[src/rtl/serial_addsub_multi_pkg.sv]
// Shared definitions for the digit-serial add/subtract unit.
// Holds the control FSM state encoding and the helpers that derive the
// digit count and digit-counter width from the word and digit widths.
package serial_pkg;

    typedef enum logic {
        S_IDLE = 1'b0,
        S_BUSY = 1'b1
    } state_e;

    // Digits per word
    function automatic int ndig(input int word_w, input int digit_w);
        return word_w / digit_w;
    endfunction

    // Digit-counter width; a one-digit word still gets a 1-bit counter
    function automatic int idx_width(input int n);
        return (n > 1) ? $clog2(n) : 1;
    endfunction

    // Counter sizing for the default 8-bit word, 2-bit digit build
    localparam int NDIG_DEF  = ndig(8, 2);
    localparam int IDX_W_DEF = idx_width(NDIG_DEF);

endpackage

[src/rtl/serial_addsub_multi_if.sv]
// Digit stream bundle between serialiser, add/sub unit and accumulator.
// master drives digits in and receives result digits; slave is the unit.
// in_*/sub/x/y travel in; out_*/sum/carry_out/ovf/err travel out.
interface serial_addsub_multi_if #(
    parameter int CHANNELS = 2,
    parameter int DIGIT_W  = 2
);
    logic                        in_valid;
    logic                        in_first;
    logic                        sub;
    logic [CHANNELS*DIGIT_W-1:0] x;
    logic [CHANNELS*DIGIT_W-1:0] y;
    logic                        out_valid;
    logic [CHANNELS*DIGIT_W-1:0] sum;
    logic                        out_last;
    logic [CHANNELS-1:0]         carry_out;
    logic [CHANNELS-1:0]         ovf;
    logic                        err;

    modport master (
        output in_valid, in_first, sub, x, y,
        input  out_valid, sum, out_last, carry_out, ovf, err
    );

    modport slave (
        input  in_valid, in_first, sub, x, y,
        output out_valid, sum, out_last, carry_out, ovf, err
    );
endinterface

[src/rtl/serial_addsub_multi_adder.sv]
// One lane, one digit: combinational add of a and (b optionally inverted) plus cin.
// Ports: a, b, cin, inv in; s, cout out; cmsb_in (carry into MSB) only when
// SERIAL_ADDSUB_OVF_EN is defined. Zero latency, no flow control.
module serial_digit_adder #(
    parameter int DIGIT_W = 2
) (
    input  logic [DIGIT_W-1:0] a,
    input  logic [DIGIT_W-1:0] b,
    input  logic               cin,
    input  logic               inv,
    output logic [DIGIT_W-1:0] s,
    output logic               cout
`ifdef SERIAL_ADDSUB_OVF_EN
    ,
    output logic               cmsb_in
`endif
);
    logic [DIGIT_W-1:0] b_eff;

    assign b_eff       = b ^ {DIGIT_W{inv}};
    assign {cout, s}   = {1'b0, a} + {1'b0, b_eff} + {{DIGIT_W{1'b0}}, cin};

`ifdef SERIAL_ADDSUB_OVF_EN
    // Sum bit = a ^ b ^ carry-in, so the carry into the MSB falls out of it
    assign cmsb_in = s[DIGIT_W-1] ^ a[DIGIT_W-1] ^ b_eff[DIGIT_W-1];
`endif
endmodule

[src/rtl/serial_addsub_multi.sv]
// Digit-serial multi-lane add/subtract, LSB first; ports clk, rst, clr, bus (slave).
// Latency 1 cycle in_valid -> out_valid; SERIAL_ADDSUB_OVF_EN enables ovf, else ovf=0.
// No backpressure: in_valid=0 stalls and holds carry/idx/sub/state; orphans drop with err.
module serial_addsub_multi
    import serial_pkg::*;
#(
    parameter int CHANNELS = 2,
    parameter int DIGIT_W  = 2,
    parameter int WORD_W   = 8
) (
    input  logic                  clk,
    input  logic                  rst,
    input  logic                  clr,
    serial_addsub_multi_if.slave  bus
);
    localparam int NDIG = ndig(WORD_W, DIGIT_W);
    localparam int IW   = idx_width(NDIG);

    if (WORD_W % DIGIT_W != 0) begin : g_bad_word_w
        $error("WORD_W must be a multiple of DIGIT_W");
    end

    state_e                      state_q, state_d;
    logic [IW-1:0]               idx_q, idx_d, eff_idx;
    logic                        sub_q, sub_d, sub_eff;
    logic [CHANNELS-1:0]         carry_q, carry_d, cin_vec, cout_vec;
    logic [CHANNELS*DIGIT_W-1:0] sum_q, sum_d, s_vec;
    logic                        out_valid_q, out_valid_d;
    logic                        out_last_q, out_last_d;
    logic [CHANNELS-1:0]         carry_out_q, carry_out_d;
    logic                        err_q, err_d;
    logic                        start, cont, orphan, accept, last;

    // A first digit is accepted in either state, which is how a word is aborted
    assign start   = bus.in_valid & bus.in_first;
    assign cont    = bus.in_valid & ~bus.in_first & (state_q == S_BUSY);
    assign orphan  = bus.in_valid & ~bus.in_first & (state_q == S_IDLE);
    assign accept  = start | cont;
    assign sub_eff = start ? bus.sub : sub_q;
    assign eff_idx = start ? '0 : idx_q;
    assign last    = (eff_idx == IW'(NDIG - 1));

`ifdef SERIAL_ADDSUB_OVF_EN
    logic [CHANNELS-1:0] cmsb_vec;
    logic [CHANNELS-1:0] ovf_q, ovf_d;
`endif

    for (genvar c = 0; c < CHANNELS; c++) begin : g_lane
        // Subtract is x + ~y + 1: the +1 enters as carry-in of digit 0
        assign cin_vec[c] = start ? bus.sub : carry_q[c];
        serial_digit_adder #(.DIGIT_W(DIGIT_W)) u_add (
            .a       (bus.x[c*DIGIT_W +: DIGIT_W]),
            .b       (bus.y[c*DIGIT_W +: DIGIT_W]),
            .cin     (cin_vec[c]),
            .inv     (sub_eff),
            .s       (s_vec[c*DIGIT_W +: DIGIT_W]),
            .cout    (cout_vec[c])
`ifdef SERIAL_ADDSUB_OVF_EN
            ,
            .cmsb_in (cmsb_vec[c])
`endif
        );
    end

    always_comb begin
        state_d     = state_q;
        idx_d       = idx_q;
        sub_d       = sub_q;
        carry_d     = carry_q;
        sum_d       = sum_q;
        carry_out_d = carry_out_q;
        out_valid_d = accept;
        out_last_d  = accept & last;
        err_d       = orphan;
`ifdef SERIAL_ADDSUB_OVF_EN
        ovf_d       = ovf_q;
`endif
        if (accept) begin
            sub_d   = sub_eff;
            carry_d = cout_vec;
            sum_d   = s_vec;
            idx_d   = last ? '0 : eff_idx + IW'(1);
            state_d = last ? S_IDLE : S_BUSY;
            if (last) begin
                carry_out_d = cout_vec;
`ifdef SERIAL_ADDSUB_OVF_EN
                ovf_d       = cmsb_vec ^ cout_vec;
`endif
            end
        end
    end

    always_ff @(posedge clk) begin
        if (rst || clr) begin
            state_q     <= S_IDLE;
            idx_q       <= '0;
            sub_q       <= 1'b0;
            carry_q     <= '0;
            sum_q       <= '0;
            out_valid_q <= 1'b0;
            out_last_q  <= 1'b0;
            carry_out_q <= '0;
            err_q       <= 1'b0;
`ifdef SERIAL_ADDSUB_OVF_EN
            ovf_q       <= '0;
`endif
        end else begin
            state_q     <= state_d;
            idx_q       <= idx_d;
            sub_q       <= sub_d;
            carry_q     <= carry_d;
            sum_q       <= sum_d;
            out_valid_q <= out_valid_d;
            out_last_q  <= out_last_d;
            carry_out_q <= carry_out_d;
            err_q       <= err_d;
`ifdef SERIAL_ADDSUB_OVF_EN
            ovf_q       <= ovf_d;
`endif
        end
    end

    assign bus.out_valid = out_valid_q;
    assign bus.sum       = sum_q;
    assign bus.out_last  = out_last_q;
    assign bus.carry_out = carry_out_q;
    assign bus.err       = err_q;
`ifdef SERIAL_ADDSUB_OVF_EN
    assign bus.ovf       = ovf_q;
`else
    assign bus.ovf       = '0;
`endif
endmodule
[src/flat_wrapper.sv]
// flat-port wrapper written by rule: the top's interface ports become plain ports
module serial_addsub_multi_flat import serial_pkg::*;
#(
    parameter int CHANNELS = 2,
    parameter int DIGIT_W  = 2,
    parameter int WORD_W   = 8
)
  (clk, rst, clr, bus_in_valid, bus_in_first, bus_sub, bus_x, bus_y, bus_out_valid, bus_sum, bus_out_last, bus_carry_out, bus_ovf, bus_err);
  serial_addsub_multi_if #(.CHANNELS(CHANNELS), .DIGIT_W(DIGIT_W)) bus_i ();
  input  logic clk;
  input  logic rst;
  input  logic clr;
  input wire logic [$bits(bus_i.in_valid)-1:0] bus_in_valid;
  input wire logic [$bits(bus_i.in_first)-1:0] bus_in_first;
  input wire logic [$bits(bus_i.sub)-1:0] bus_sub;
  input wire logic [$bits(bus_i.x)-1:0] bus_x;
  input wire logic [$bits(bus_i.y)-1:0] bus_y;
  output wire logic [$bits(bus_i.out_valid)-1:0] bus_out_valid;
  output wire logic [$bits(bus_i.sum)-1:0] bus_sum;
  output wire logic [$bits(bus_i.out_last)-1:0] bus_out_last;
  output wire logic [$bits(bus_i.carry_out)-1:0] bus_carry_out;
  output wire logic [$bits(bus_i.ovf)-1:0] bus_ovf;
  output wire logic [$bits(bus_i.err)-1:0] bus_err;
  assign bus_i.in_valid = bus_in_valid;
  assign bus_i.in_first = bus_in_first;
  assign bus_i.sub = bus_sub;
  assign bus_i.x = bus_x;
  assign bus_i.y = bus_y;
  assign bus_out_valid = bus_i.out_valid;
  assign bus_sum = bus_i.sum;
  assign bus_out_last = bus_i.out_last;
  assign bus_carry_out = bus_i.carry_out;
  assign bus_ovf = bus_i.ovf;
  assign bus_err = bus_i.err;
  serial_addsub_multi #(.CHANNELS(CHANNELS), .DIGIT_W(DIGIT_W), .WORD_W(WORD_W)) u_core (.clk(clk), .rst(rst), .clr(clr), .bus(bus_i));
endmodule
[config.mk]
export PLATFORM = asap7
export DESIGN_NAME = serial_addsub_multi_flat
export DESIGN_NICKNAME = d
export VERILOG_FILES = /design/src/rtl/serial_addsub_multi_pkg.sv /design/src/rtl/serial_addsub_multi_if.sv /design/src/rtl/serial_addsub_multi_adder.sv /design/src/rtl/serial_addsub_multi.sv /design/src/flat_wrapper.sv
export SDC_FILE = /design/constraint.sdc
export NUM_CORES = 1
export LEC_CHECK = 0
export BUFFER_PORTS_ARGS = -buffer_cell BUFx2_ASAP7_75t_R
export CORE_UTILIZATION = 52
export CORNER = BC
export DETAILED_ROUTE_END_ITERATION = 10
export PLACE_DENSITY = 0.84
export SLEW_MARGIN = 30
export SYNTH_ARGS = -nofsm -noshare
export SYNTH_HDL_FRONTEND = slang
export SYNTH_HIERARCHICAL = 1
export SYNTH_MINIMUM_KEEP_SIZE = 0
export SYNTH_SLANG_ARGS = --single-unit
[constraint.sdc]
# times in ps, capacitances in fF
create_clock -name clk -period 290 [get_ports clk]
set_clock_uncertainty 20 [all_clocks]
set_input_delay 0 -clock clk [delete_from_list [all_inputs] [get_ports clk]]
set_output_delay 0 -clock clk [all_outputs]
set_load 2 [all_outputs]
# Word-level counts from Yosys, hierarchy flattened
# Cells that the tools add are included.
# op_classes
reduce_logical,2
n_mux,6
add_sub_neg,5
bitwise_logic,10
eq_ne,1
# ops
op,count
2-bit by 2-bit adder with 3-bit output,2
3-bit by 1-bit adder with 3-bit output,2
1-bit bitwise AND,5
1-bit 2-to-1 mux,4
2-bit 2-to-1 mux,2
2-bit bitwise XOR,2
"2-bit by 1-bit adder with 2-bit output, second input constant",1
"2-bit == test, second input constant",1
1-bit NOT,2
2-bit AND reduction,1
1-bit logical OR,1
1-bit OR,1
# word_totals
word_cells,33
regBits,15

# Logic depth before layout (Yosys ltp)
# logic_depth
depth_word,5
ltp_mapped,10
mapped_depth_nobuf,9

# By module
# The synthesis kept the hierarchy.
# modules_own_cells
mod,n_inst,cells_each,area_per_inst_um2
serial_addsub_multi,1,81,10.366
serial_digit_adder,2,8,0.933

# Worst setup path after synthesis
# OpenSTA, ideal clock, no wires.
# synth_timing
path_type,register to register
startpoint,reg u_core.sub_q
endpoint,reg u_core.sum_q[1] (netlist: u_core/bus.sum[1])
n_path_buf,0
t_required_ps,256.8
t_arrival_ps,201.1
period_less_slack_ps,234.3
stages_incl_launch_ff,10
setup_slack_ps,55.7
cell_sequence,DFFHQNx1 INVx1 AO21x1 XNOR2x1 FAx1 INVx1 FAx1 INVx1 OA211x2 AOI211x1
# synth_between
elab_chain_cells,4
# synth_rtl
element,line_no,source
start: declaration,serial_addsub_multi.sv:25,"logic sub_q, sub_d, sub_eff;"
start signal: assignment,serial_addsub_multi.sv:110,sub_q <= sub_d;
1-bit 2-to-1 mux,serial_addsub_multi.sv:39,assign sub_eff = start ? bus.sub : sub_q;
net u_core.sub_eff,serial_addsub_multi.sv:25,
2-bit bitwise XOR,serial_addsub_multi_adder.sv:20,assign b_eff = b ^ {DIGIT_W{inv}};
2-bit by 2-bit adder with 3-bit output,serial_addsub_multi_adder.sv:21,"assign {cout, s} = {1'b0, a} + {1'b0, b_eff} + {{DIGIT_W{1'b0}}, cin};"
3-bit by 1-bit adder with 3-bit output,serial_addsub_multi_adder.sv:21,
net u_core.s_vec[1],serial_addsub_multi.sv:27,"logic [CHANNELS*DIGIT_W-1:0] sum_q, sum_d, s_vec;"
end signal: assignment,serial_addsub_multi.sv:112,sum_q <= sum_d;
end: declaration,serial_addsub_multi.sv:27,
# The timed path passes the listed nets, and every way through them passes these cells.
# A chain may end at the register's enable or synchronous reset.

# Final worst setup path
# layout_timing
startpoint,reg u_core.sub_q
endpoint,reg u_core.sum_q[3] (netlist: u_core/bus.sum[3])
# The elaborated chain is that of the path after synthesis.

==> summary.txt <==
Worst Reg-to-Reg Cells: 10
worst slew pin tran: 59.2 ps
Initial DRC Count: 10
post-synth top area share: 0.358
TNS Setup: 0 ps
Slew Viols, Final: 0
Vias/cell: 5.32
CP peak stage delay: 37 ps
GRT Util Overall: 0.0644
RSZ-0062 raised after global routing: false
DR WL M3: 117 um
Tot Pwr: 0.194 mW
worst hold slack: 0.669 ps
Top delay family on crit path: compound AO/OA/AOI/OAI gates
PD cells: 11,700 nW/um2
vias after detailed routing: 937
top post-synthesis cells by area: DFFHQNx1, INVx1, AOI211x1
Worst R2R End: u_core/bus.sum[3]
Final Core Density: 0.750
Worst path most repeated cell: INVx1
DR WL M4: 14 um
clk buf depth: 2
post-synthesis sequential area ratio: 0.358
yosys warns: 35
number of diodes: 0
hold_buf cts: 24
Synth Instances: 97
M2 WL: 75 um
vias in the first global route: 992
CTS Buf Count: 3
IO buf count: 22
WP data required: 290 ps
Yosys reg bits: 15
worst vdd ir: 4.95 mV
Worst Setup Path Type: register to register
Setup WS pre-CTS: 34.5 ps
# clock sinks: 15
Avg WL per Cell: 1.28 um
overall die width: 6.85 um
Layout area overhead: 35.3%
Max Fclk: 3.80 GHz
boundary pin count: 25
Max transition margin: 0.815
Buf/Inv on CP: 4
pin count of the biggest net entering global routing: 12
Antenna Nets Post-Route: 0
Reg2Reg Launch Point: u_core/sub_q
leading area contributor after synthesis: DFFHQNx1
Worst Hold Path Cells: 5
Setup violations, final: 0
Critical Path AT: 263 ps
Slowest cell on crit path: FAx1
highest routed layer: M5
FP Rows: 17
CTS tree: built
Core ar.: 22.1 um2
commonest non-fill, non-tap cells in the layout: BUFx2, INVx1, DFFHQNx1, AOI211x1
Final Cycle Share: 0.907
CP startpoint kind: register
Mapped Area: 12.2 um2
first-pass GRT wire length: 392 um
Synth cell types: 22
root buf cell: BUFx2
GRT overflow: 0
1st-pass router iterations: 3
Worst Setup End Kind: register
min Tclk post-route: 263 ps
total routed wirelength: 225 um
syn_area_per_cell: 0.126 um2
Die H: 6.85 um
flop2flop setup slack: 27 ps
final net count: 161
final instance area: 16.5 um2
fin cells: 176
Die Area: 46.9 um2
initial core utilization: 0.555
clk slew on worst S/H paths: 22 ps
Post CTS Setup Buffer Count: 0
dpl hpwl: 156 um
fraction of layout instances using a drive strength above 1: 0.423
critical path peak fanout: 5
Resized cells post-CTS: 0
placed instance area: 14.3 um2
final hold violations: 0
Clock Latency Late Sink: 33 ps
GPL Wtd Cong: 0.494
Inst Count DP: 148
max cap viols: 0
Hold Path Class: input port to register
HP Start: clr
setup ws final: 27.0 ps
H-tree Lvls: 1
outcome: finished, final reports clean
WHS Endpoint: u_core/idx_q[0]
DR DRC count: 0
CP cell instances: INVx1, AO21x1, XNOR2x1, FAx1, INVx1, FAx1, BUFx2, INVx1, OA211x2, AOI211x1
P_leak: 9.07 nW
most common cell after layout, fill and taps aside: BUFx2
per-layer routing:
layer / track usage / vias up
M7: 0 / -
M6: 0 / 0
M5: 0.0412 / 0
M4: 0.0214 / 20
M3: 0.134 / 53
M2: 0.118 / 486
M1: - / 378
cells in the mapped netlist:
library cell and count:
INVx1 29, DFFHQNx1 15, AOI211x1 7, NOR2x1 6, OA211x2 6, AO21x1 4
BUFx2 4, FAx1 4, XNOR2x1 4, AND3x1 3, AND4x1 2, AOI221x1 2
NAND2x1 2, AND2x2 1, BUFx3 1, BUFx6f 1, OA21x2 1, OAI22x1 1
OR2x2 1, OR2x4 1, OR5x1 1, TIELOx1 1
power by group:
part           leakage (nW)  internal, mW  switching [mW]  total (mW)
Combinational          6.24        0.0247          0.0235      0.0482
Sequential             2.46        0.0802         0.00157      0.0818
Clock                 0.359        0.0372          0.0272      0.0644
worst max-delay path by stage:
stage	cells past startpoint	slack (ps)	endpoint	startpoint
finish	10	27	u_core/bus.sum[3]	u_core/sub_q
floorplan	9	56	u_core/bus.sum[1]	u_core/sub_q
detailed placement	10	34	u_core/bus.sum[3]	bus_in_valid
global route	10	20	u_core/bus.sum[3]	u_core/sub_q
CTS	10	28	u_core/bus.sum[3]	u_core/sub_q
global placement	10	38	u_core/bus.sum[3]	bus_in_valid
worst min-delay path, cell delays in order:
cell and delay, ps:
BUFx2 10, BUFx2 11, BUFx2 12, OR2x2 23, AOI211x1 10
cell type report:
type / instances / area, um2
Inverter: 29 / 1.27
Clock buffer: 4 / 0.452
Sequential cell: 15 / 4.37
Timing Repair Buffer: 46 / 3.35
Tie cell: 2 / 0.0875
Tap cell: 34 / 0.991
Multi-Input combinational cell: 46 / 6.02
Fill cell: 103 / 5.51
registers in the layout, indices dropped and copies added, names as in the netlist:
register	flops
u_core/bus.carry_out	2
u_core/bus.err	1
u_core/bus.out_last	1
u_core/bus.out_valid	1
u_core/bus.sum	4
u_core/carry_q	2
u_core/idx_q	2
u_core/state_q	1
u_core/sub_q	1
kinds of logic after synthesis:
kind of cell	count (synthesis)	synth area share
buffers and inverters	35	0.147
AOI/OAI and AO/OA	21	0.240
and+or+nand+nor	17	0.129
DFF	15	0.358
xor gates and xnor gates	4	0.0572
adders and majority gates	4	0.0667
other	1	0.00358
(Power assumes the default switching activity.)
